`src/rtl/bus_arbiter.sv`:
```
// bus_arbiter: two-requester (fetch / load-store) arbiter onto one system bus.
// Each requester owns a one-deep pending slot; a five-state FSM issues the
// winner downstream, waits out the slave, and returns data/response to it.
// A watchdog in WAIT turns a hung slave into an ERROR completion.
// Optional feature macro: BUS_ARB_ROUND_ROBIN_EN (round-robin on contention;
// default build is fixed priority with load/store beating fetch).
module bus_arbiter #(
  parameter int unsigned TIMEOUT_CYCLES = 256
) (
  input  logic        clock,
  input  logic        reset,
  input  logic        if_start,
  input  logic [31:0] if_address,
  input  logic        if_write,
  input  logic [31:0] if_write_data,
  output logic        if_ready,
  output logic [1:0]  if_response,
  output logic [31:0] if_read_data,
  input  logic        ls_start,
  input  logic [31:0] ls_address,
  input  logic        ls_write,
  input  logic [31:0] ls_write_data,
  output logic        ls_ready,
  output logic [1:0]  ls_response,
  output logic [31:0] ls_read_data,
  output logic        bus_start,
  output logic [31:0] bus_address,
  output logic        bus_write,
  output logic [31:0] bus_write_data,
  input  logic        bus_ready,
  input  logic [1:0]  bus_response,
  input  logic [31:0] bus_read_data
);

  typedef enum logic [2:0] {IDLE, ISSUE, SETTLE, WAIT, DONE} state_e;

  localparam logic [15:0] TMO_LAST = 16'(TIMEOUT_CYCLES - 1);

  state_e      state_q, state_d;
  logic        if_vld_q, ls_vld_q;
  logic [31:0] if_addr_q, ls_addr_q, if_wd_q, ls_wd_q;
  logic        if_wr_q, ls_wr_q;
  logic        gnt_ls_q;            // 1 = load/store owns the current transaction
  logic [31:0] bus_addr_q, bus_wd_q, rdata_q;
  logic        bus_wr_q;
  logic [1:0]  resp_q;
  logic [15:0] cnt_q;
  logic [1:0]  if_resp_q, ls_resp_q;
  logic [31:0] if_rdata_q, ls_rdata_q;
  logic        pick_ls, go, wait_end;

  assign if_ready       = ~if_vld_q;
  assign ls_ready       = ~ls_vld_q;
  assign if_response    = if_resp_q;
  assign ls_response    = ls_resp_q;
  assign if_read_data   = if_rdata_q;
  assign ls_read_data   = ls_rdata_q;
  assign bus_address    = bus_addr_q;
  assign bus_write      = bus_wr_q;
  assign bus_write_data = bus_wd_q;

`ifdef BUS_ARB_ROUND_ROBIN_EN
  logic last_ls_q;                  // 0 = fetch granted last
  // On contention the requester that was not granted last wins.
  assign pick_ls = ls_vld_q & (~if_vld_q | ~last_ls_q);

  // Remember who was issued most recently.
  always_ff @(posedge clock or negedge reset) begin
    if (!reset)                last_ls_q <= 1'b0;
    else if (state_q == ISSUE) last_ls_q <= gnt_ls_q;
  end
`else
  // Fixed priority: load/store beats fetch.
  assign pick_ls = ls_vld_q;
`endif

  assign go       = (if_vld_q | ls_vld_q) & bus_ready;
  assign wait_end = bus_ready | (cnt_q == TMO_LAST);

  // State register.
  always_ff @(posedge clock or negedge reset) begin
    if (!reset) state_q <= IDLE;
    else        state_q <= state_d;
  end

  // Next-state logic; a stray bus_ready in IDLE only matters with a slot pending.
  always_comb begin
    state_d = state_q;
    case (state_q)
      IDLE:    if (go) state_d = ISSUE;
      ISSUE:   state_d = SETTLE;
      SETTLE:  state_d = WAIT;
      WAIT:    if (wait_end) state_d = DONE;
      DONE:    state_d = IDLE;
      default: state_d = IDLE;
    endcase
  end

  // Output decode: the request pulse is purely state-driven so reset kills it at once.
  always_comb begin
    bus_start = 1'b0;
    if (state_q == ISSUE) bus_start = 1'b1;
  end

  // Pending slots: load on an accepted start, free on the owner's DONE.
  always_ff @(posedge clock or negedge reset) begin
    if (!reset) begin
      if_vld_q <= 1'b0; if_addr_q <= '0; if_wr_q <= 1'b0; if_wd_q <= '0;
      ls_vld_q <= 1'b0; ls_addr_q <= '0; ls_wr_q <= 1'b0; ls_wd_q <= '0;
    end else begin
      if (if_start && !if_vld_q) begin
        if_vld_q <= 1'b1; if_addr_q <= if_address; if_wr_q <= if_write; if_wd_q <= if_write_data;
      end else if (state_q == DONE && !gnt_ls_q) begin
        if_vld_q <= 1'b0;
      end
      if (ls_start && !ls_vld_q) begin
        ls_vld_q <= 1'b1; ls_addr_q <= ls_address; ls_wr_q <= ls_write; ls_wd_q <= ls_write_data;
      end else if (state_q == DONE && gnt_ls_q) begin
        ls_vld_q <= 1'b0;
      end
    end
  end

  // Datapath: grant capture, watchdog, completion latch and return to the owner.
  always_ff @(posedge clock or negedge reset) begin
    if (!reset) begin
      gnt_ls_q   <= 1'b0;
      bus_addr_q <= '0; bus_wr_q <= 1'b0; bus_wd_q <= '0;
      cnt_q      <= '0;
      rdata_q    <= '0; resp_q <= '0;
      if_rdata_q <= '0; if_resp_q <= '0;
      ls_rdata_q <= '0; ls_resp_q <= '0;
    end else begin
      case (state_q)
        IDLE: if (go) begin
          gnt_ls_q   <= pick_ls;
          bus_addr_q <= pick_ls ? ls_addr_q : if_addr_q;
          bus_wr_q   <= pick_ls ? ls_wr_q   : if_wr_q;
          bus_wd_q   <= pick_ls ? ls_wd_q   : if_wd_q;
        end
        SETTLE: cnt_q <= '0;
        WAIT: begin
          if (bus_ready) begin
            rdata_q <= bus_read_data;
            resp_q  <= {1'b0, |bus_response};
          end else begin
            cnt_q <= cnt_q + 16'd1;
            if (cnt_q == TMO_LAST) begin
              rdata_q <= '0;
              resp_q  <= 2'd1;
            end
          end
        end
        DONE: begin
          if (gnt_ls_q) begin
            ls_rdata_q <= rdata_q; ls_resp_q <= resp_q;
          end else begin
            if_rdata_q <= rdata_q; if_resp_q <= resp_q;
          end
        end
        default: ;
      endcase
    end
  end

endmodule

```
`config.mk`:
```
export PLATFORM = asap7
export DESIGN_NAME = bus_arbiter
export DESIGN_NICKNAME = d
export VERILOG_FILES = /design/src/rtl/bus_arbiter.sv
export SDC_FILE = /design/constraint.sdc
export NUM_CORES = 1
export LEC_CHECK = 0
export BUFFER_PORTS_ARGS = -buffer_cell BUFx2_ASAP7_75t_R
export CAP_MARGIN = 20
export CELL_PAD_IN_SITES_DETAIL_PLACEMENT = 1
export CELL_PAD_IN_SITES_GLOBAL_PLACEMENT = 1
export CORE_MARGIN = 1
export CORE_UTILIZATION = 49
export CORNER = BC
export CTS_CLUSTER_SIZE = 12
export DETAILED_ROUTE_END_ITERATION = 6
export MAX_ROUTING_LAYER = M5
export PLACE_DENSITY = 0.95
export SYNTH_ARGS = -nofsm -noshare
export SYNTH_HDL_FRONTEND = slang
export SYNTH_SLANG_ARGS = --single-unit
```
`constraint.sdc`:
```
# times in ps, capacitances in fF
create_clock -name clock -period 325 [get_ports clock]
set_clock_uncertainty 15 [all_clocks]
set_input_delay 65 -clock clock [delete_from_list [all_inputs] [get_ports clock]]
set_output_delay 65 -clock clock [all_outputs]
set_load 3 [all_outputs]
```
# Yosys cells after proc, flatten, opt, wreduce, memory -nomap -nowiden

Index checks and enable logic that the tools add are counted.

$lt $le $gt $ge: 0
Multipliers: 0
Shift operators: 0
Bitwise logic cells: 6
Equality and inequality tests: 8
Muxes and demuxes: 17
Div/mod/pow operators: 0
Add/subtract/negate cells: 1
Reductions and logical operators: 19

Operator list:

| operator                                              | number |
|---|---|
| 2-to-1 mux 32 bit                                     | 4 |
| one-hot mux 16 bit (2 select lines)                   | 1 |
| adder 16 x 1 -> 16 bit (second input constant)        | 1 |
| equality test 16 x 8 -> 1 bit (second input constant) | 1 |
| 2-to-1 mux 16 bit                                     | 1 |
| one-hot mux 3 bit (4 select lines)                    | 1 |
| AND reduction 2 bit                                   | 6 |
| nonzero test 2 bit                                    | 4 |
| equality test 3 x 2 -> 1 bit (second input constant)  | 2 |
| 2-to-1 mux 1 bit                                      | 6 |
| 2-to-1 mux 3 bit                                      | 2 |
| != test 2 bit (second input constant)                 | 3 |
| logical AND 1 bit                                     | 4 |
| 2-to-1 mux 2 bit                                      | 2 |
| equality test 3 x 1 -> 1 bit (second input constant)  | 1 |
| equality test 3 bit (second input constant)           | 1 |
| logical NOT 1 bit                                     | 3 |
| logical NOT 3 bit                                     | 1 |
| inverter 1 bit                                        | 3 |
| bitwise OR 1 bit                                      | 2 |
| OR reduction 2 bit                                    | 1 |
| AND 1 bit                                             | 1 |

Bits in registers: 319
Logic and storage cells: 71
ROM bits: 0
Bits in latches: 0
Output and inout bits: 136
Input bits: 169
Bits in writable memories: 0
Memories: 0

# Depth between registers and ports, before layout

Gate-level depths: netlist (run 1).

Word-level depth: 4
Depth in mapped cells: 7
Mapped depth without buffers: 5

# Worst setup path before layout (run 1)

No wires, ideal clock.

Path type: input to register
Start: in bus_ready
End: reg cnt_q[10]
Required time: 295.4 ps
Stages on the path: 6
Setup time: 14.6 ps
Path slack: 94.0 ps
Arrival time: 201.4 ps
Path through: BUFx2 -> AO211x2 -> BUFx2 -> OR5x1 -> XOR2x2 -> AND2x2

Longest elaborated chain between the ends: 2

Ends and longest elaborated chain:

| what                                 | line | text |
|---|---|---|
| start, declared                      | 30   | `input logic bus_ready,` |
| != test 2 bit (no source line)       | n/a  |  |
| AND reduction 2 bit (no source line) | n/a  |  |
| end signal, assigned                 | 147  | `cnt_q <= cnt_q + 16'd1;` |
| end, declared                        | 47   | `logic [15:0] cnt_q;` |

No other way between the ends.
A chain may end at the register's enable or synchronous reset.

# Worst setup path in the final report (run 1)

Start: reg state_q[0]
End: out bus_start

Longest elaborated chain between the ends: 2

Ends and longest elaborated chain:

| what                         | line | text |
|---|---|---|
| start, declared              | 39   | `state_e state_q, state_d;` |
| start signal, assigned       | 83   | `else state_q <= state_d;` |
| equality test 3 x 1 -> 1 bit | 102  | `if (state_q == ISSUE) bus_start = 1'b1;` |
| 2-to-1 mux 1 bit             | 102  |  |
| end, declared                | 26   | `output logic bus_start,` |

No other way between the ends.

==> qor.yml, run 1 <==
route:
  wl_m4_um: 1270
  dr_total_vias: 18500
  wl_per_cell_um: 3.30
  drc: 0
  routed_wl_um: 7930
  dr.pass1.iters: 4
  drt_iter0_markers: 585
  m2Wirelength_um: 2090
  wl_m3_um: 4060
  vias_per_cell: 7.68
  drtAntennaViolNets: 0
clock_tree:
  tritoncts: "done"
  cts_sinks: 316
  root_buffer: "BUFx4"
  cts_buffers: 37
  clk_latency_ps: 77
  clk_pin_slew_worst_paths_ps: 15
  clockBufferDepth: 3
  post-cts-setup-buffer-count: 0
  cts_max_level: 2
  cts_resized: 0
yosys:
  syn_area_per_cell_um2: 0.151
  synth_comb_area_leader: "compound AO/OA/AOI/OAI gates"
  ys_types: 28
  synth-xor-area-share: 0.00629
  ys_seq_elements: 316
  synth_compound_area_frac: 0.184
  synth_sequential_area_ratio: 0.587
  synth-main-ff-cell: "DFFASRHQNx1"
  yosys.area_share.adder: 0
  synth_area_um2: 204
  yosysWarnings: 1
  netlist_instances: 1353
  synthArstFlopShare: 1.00
  yosys.area_share.simple: 0.138
setup_path:
  rrSetupSlack_ps: 65
  regToRegStartpoint: "cnt_q[0]"
  start_kind: "flip-flop"
  cpPeakStageDelay_ps: 62
  crit_fanout: 9
  worstSetupPathType: "reg2out"
  critPathArrivalTime_ps: 202
  crit_path_top_delay_cell: "DFFASRHQNx1"
  required_ps: 245
  crit_chain: "INVx1 > AND3x1 > BUFx2"
  worstSetupStartpoint: "state_q[0]"
  worstSetupEndpointType: "primary output"
floorplan:
  die_area_um2: 502
  initial_utilization: 0.495
  ioPinCount: 305
  core-area_um2: 412
  die_x_um: 22.4
  rows: 75
  die-height_um: 22.4
run:
  maxCapViolCount: 0
sta:
  worst_slack_ps: 43.1
  fin_crit_sh: 0.867
  final_max_slew_viol_count: 0
  slew_headroom: 0.395
  rsz0062_at_grt: "false"
  fin_crit_ps: 282
  setup_tns_ps: 0
  worst_pin_slew_ps: 194
  fmax_mhz: 3550
  hold_viol_final: 1
  setup_viol: 0
  holdWs_ps: -0.218
finish:
  nets: 2403
  layout-drive-gt1-share: 0.372
  finalInstanceArea_um2: 271
  final_cell_mix: "BUFx2 (591), DFFASRHQNx1 (316), TIEHIx1 (316)"
  final_common_cell: "BUFx2"
  fin_util: 0.656
  n_antenna_cell: 0
  syn_to_final_growth_pct: 32.6
  fillers: 3137
place:
  place.gp.congestion: 0.608
  placement.cell_area_um2: 242
  dpl.hpwl_um: 3690
  dpl_worst_slack_ps: 79.6
  io_buffers: 302
pwr:
  p_int_mw: 4.39
  seqPwrFrac: 0.408
  p_clk_frac: 0.169
  p_comb_frac: 0.423
  power_switching_mw: 2.83
  leakagePower_nw: 124
  ir_worst_vdd_v: 0.00760
  power_density_nw_per_um2: 26700
  p_total_mw: 7.22
  swShare: 0.392
global_route:
  grt_use_total: 0.219
  grt_max_degree: 89
  grt_pass1_wl_um: 10400
  grt_pass1_vias: 16400
  grt.overflow.total: 0
status:
  outcome: "complete, but fails checks"
  violations: "negative hold slack"
min_path:
  min_path_type: "in2async"
## synth_stat cells, drive strengths merged, types with 2 or more instances
| cell type | instances | area (um^2) |
|---|---|---|
| OR4 | 6 | 0.612 |
| OA211 | 66 | 7.70 |
| AO21 | 202 | 17.7 |
| OA21 | 71 | 7.25 |
| AND3 | 25 | 2.19 |
| XOR2 | 8 | 1.28 |
| DFFASRHQN | 316 | 120 |
| AND4 | 5 | 0.510 |
| NOR2 | 114 | 9.97 |
| OR2 | 5 | 0.437 |
| AO32 | 32 | 3.73 |
| NAND2 | 137 | 12.0 |
| INV | 240 | 10.5 |
| OR5 | 2 | 0.233 |
| OR3 | 12 | 1.05 |
| AND2 | 10 | 0.875 |
| OAI21 | 6 | 0.700 |
| BUF | 89 | 6.77 |
## worst paths after layout
check | to | cells after the start
worst max-delay path | bus_start | 3
worst min-delay path | if_read_data[13] | 3
worst max register to register | rdata_q[6] | 4
worst min register to register | resp_q[0] | 1
max in group asynchronous | ls_response[0] | 4
min in group clock | if_addr_q[16] | 3
## kinds of logic after synthesis
group                  count (synthesis)
AND/OR/NAND/NOR                      318
flip-flops                           316
XOR/XNOR                               8
other                                  2
AO/OA/AOI/OAI                        380
buffers and inverters                329
## power by group through the flow
stage          combinational [mW]  sequential [mW]  clock, mW
6_report                     3.05             2.95       1.22
5_1_grt                      3.13             2.96       1.25
4_1_cts                      2.85             2.87       1.17
3_5_place_dp                 2.75             2.88          0
3_3_place_gp                 2.68             2.86          0
2_1_floorplan                2.14             2.80          0
## timing repair
action                                  in CTS  in global routing
endpoints found under the hold margin      227                 31
hold buffers                               249                 31
endpoints found under the setup margin       0                  0
## area by class of cell
type	count	area [um^2]	area share
Timing Repair Buffer	615	46.3	0.171
Clock inverter	2	0.146	0.000539
Multi-Input combinational cell	706	67.1	0.248
Inverter	240	10.5	0.0388
Sequential cell	316	120	0.443
Tap cell	150	4.37	0.0162
Tie cell	318	13.9	0.0514
Clock buffer	56	8.47	0.0313
## sequential cells by signal, indices dropped and copies added, names as in the netlist, 3 cells and up
signal / count
bus_address: 32
bus_write_data: 32
if_addr_q: 32
if_read_data: 32
if_wd_q: 32
ls_addr_q: 32
ls_read_data: 32
ls_wd_q: 32
rdata_q: 32
cnt_q: 16
state_q: 3
## critical path: cells and delay by family (launching register included)
family / cells / cell delay, ps
buffers and inverters: 2 / 43
AND/OR/NAND/NOR: 1 / 21
flip-flops: 1 / 62
## stage by stage
stage          std cells  hold WS, ps
5_1_grt             2403       -0.860
4_1_cts             2372       0.0137
3_3_place_gp        2065         30.8
3_5_place_dp        2065         31.5
6_report            2403       -0.218
2_1_floorplan       1669         28.4
## routing by layer
metal | track usage | share of wire | up-vias
M5 | 0.0590 | 0.064 | 0
M1 | - | - | 5772
M2 | 0.341 | 0.26 | 9918
M7 | - | 0 | -
M6 | - | 0 | 0
M3 | 0.362 | 0.51 | 2383
M4 | 0.0601 | 0.16 | 384
No activity file was read; power rests on OpenSTA's default activity.
==> run 2, diff against run 1 <==
--- a/config.mk
+++ b/config.mk
@@ -9,7 +9,7 @@
 export CAP_MARGIN = 20
 export CELL_PAD_IN_SITES_DETAIL_PLACEMENT = 1
 export CELL_PAD_IN_SITES_GLOBAL_PLACEMENT = 1
-export CORE_MARGIN = 1
+export CORE_MARGIN = 1.5
 export CORE_UTILIZATION = 49
 export CORNER = BC
 export CTS_CLUSTER_SIZE = 12
==> run 2 against run 1 <==
Against the previous run: register-to-register slack worse by 12 ps; clock power up 12%; worst hold slack better by 4.2 ps; non-clock buffer count up 10; largest cell class unchanged; the run now ends clean; combinational power up 1%; final area up 1.0%; critical endpoint is now ls_ready; highest routed layer unchanged; wire length up 1.9%; first-iteration DRC count down 2.1%; setup slack worse by 23 ps; largest power group unchanged.
==> qor.yml, run 2 (synthesized netlist as in run 1, its figures left out) <==
clock_tree:
  post-cts-setup-buffer-count: 0  # unchanged
  clk_pin_slew_worst_paths_ps: 11  # -3 ps
  cts_buffers: 37  # unchanged
  root_buffer: "BUFx4"
  cts_max_level: 2  # unchanged
  clockBufferDepth: 3  # unchanged
  tritoncts: "done"
  cts_sinks: 316  # unchanged
  cts_resized: 0  # unchanged
  holdBufCountCts: 270  # +8.4%
  clk_latency_ps: 78  # about the same
route:
  dr.pass1.iters: 4  # unchanged
  dr_total_vias: 18300  # -0.62%
  vias_per_cell: 7.59  # -1.2%
  routed_wl_um: 8080  # +1.9%
  drtAntennaViolNets: 0  # unchanged
  wl_per_cell_um: 3.34  # +1.3%
  drt_iter0_markers: 573  # -2.1%
  drc: 0  # unchanged
place:
  place_inst: 2061  # -0.19%
  place.gp.congestion: 0.637  # +4.7%
  dpl_worst_slack_ps: 76.8  # -2.74 ps
  placement.cell_area_um2: 242  # about the same
  dpl.hpwl_um: 3910  # +6.0%
  io_buffers: 302  # unchanged
global_route:
  grt_max_degree: 84  # -5.6%
  grt.overflow.total: 0  # unchanged
  grt_use_total: 0.216  # -0.00243
  grt_pass1_vias: 16700  # +2.1%
  grt_pass1_wl_um: 11200  # +7.0%
setup_path:
  start_kind: "flip-flop"
  required_ps: 245  # about the same
  critPathArrivalTime_ps: 225  # +23 ps
  rrSetupSlack_ps: 52  # -12 ps
  worstSetupPathType: "reg2out"
  crit_fanout: 51  # +42
  worstSetupEndpointType: "primary output"
finish:
  n_antenna_cell: 0  # unchanged
  final_common_cell: "BUFx2"
  syn_to_final_growth_pct: 33.9
  nets: 2413  # +0.42%
  fin_util: 0.663  # +0.00654
  final_cell_mix: "BUFx2 (605), DFFASRHQNx1 (316), TIEHIx1 (316)"
  final_cell_count_no_fill: 2418  # +0.62%
  layout-drive-gt1-share: 0.377  # +0.00415
  finalInstanceArea_um2: 273  # +1.0%
sta:
  setup_viol: 0  # unchanged
  hold_viol_final: 0  # -1
  worst_slack_ps: 19.8  # -23.3 ps
  setup_tns_ps: 0  # unchanged
  fin_crit_ps: 305  # +23.3 ps
  rsz0062_at_grt: "false"
  slew_headroom: 0.478  # +0.0830
  worst_pin_slew_ps: 167  # -26.6 ps
  final_max_slew_viol_count: 0  # unchanged
  fin_crit_sh: 0.939  # +0.0716
  fmax_mhz: 3280  # -7.6%
  holdWs_ps: 3.95  # +4.17 ps
run:
  maxCapViolCount: 0  # unchanged
pwr:
  leakagePower_nw: 127  # +2.2%
  power_density_nw_per_um2: 27100  # +1.4%
  p_total_mw: 7.39  # +2.4%
  ir_worst_vdd_v: 0.00867  # +14%
floorplan:
  ioPinCount: 305  # unchanged
  die-height_um: 23.4  # +4.5%
  rows: 75  # unchanged
  initial_utilization: 0.495  # unchanged
  core-area_um2: 412  # unchanged
  die_area_um2: 548  # +9.1%
  die_x_um: 23.4  # +4.5%
status:
  outcome: "complete, no violations"
min_path:
  min_path_type: "in2reg"
## run 2: metal layers
metal	global-route usage	share of wire	routed length (um)	vias up
M7	-	0	0	-
M6	-	0	0	0
M5	0.0529	0.052	423	0
M4	0.0661	0.16	1290	341
M3	0.361	0.52	4180	2237
M2	0.331	0.27	2190	9967
M1	-	-	-	5797
## run 2: final timing paths
path | startpoint | to | depth (start not counted)
min in group asynchronous | reset | ls_wd_q[27] | 3
worst max-delay path | ls_vld_q | ls_ready | 2
worst min register to register | resp_q[0] | resp_q[0] | 1
max in group asynchronous | reset | bus_address[15] | 3
worst min-delay path | ls_address[9] | ls_addr_q[9] | 3
worst max register to register | ls_vld_q | bus_write_data[26] | 5
## run 2: area by class of cell
type | count | area, um^2
timing repair buffer | 625 | 47.4
sequential | 316 | 120
clock buffer | 62 | 10.2
tie | 318 | 13.9
fill | 3197 | 139
tap | 150 | 4.37
clock inverter | 1 | 0.0729
inverter | 240 | 10.5
multi-input combinational | 706 | 67.1
## run 2: report_power, final
group	switching [mW]	total (mW)	internal [mW]	leakage, nW
logic	1.73	3.09	1.36	82.3
clock network	0.566	1.37	0.801	8.86
registers	0.543	2.94	2.40	35.8
## run 2: worst max-delay path, cell delays in order, from the launching register on
cell         delay, ps
DFFASRHQNx1         61
BUFx6f              33
BUFx2               34
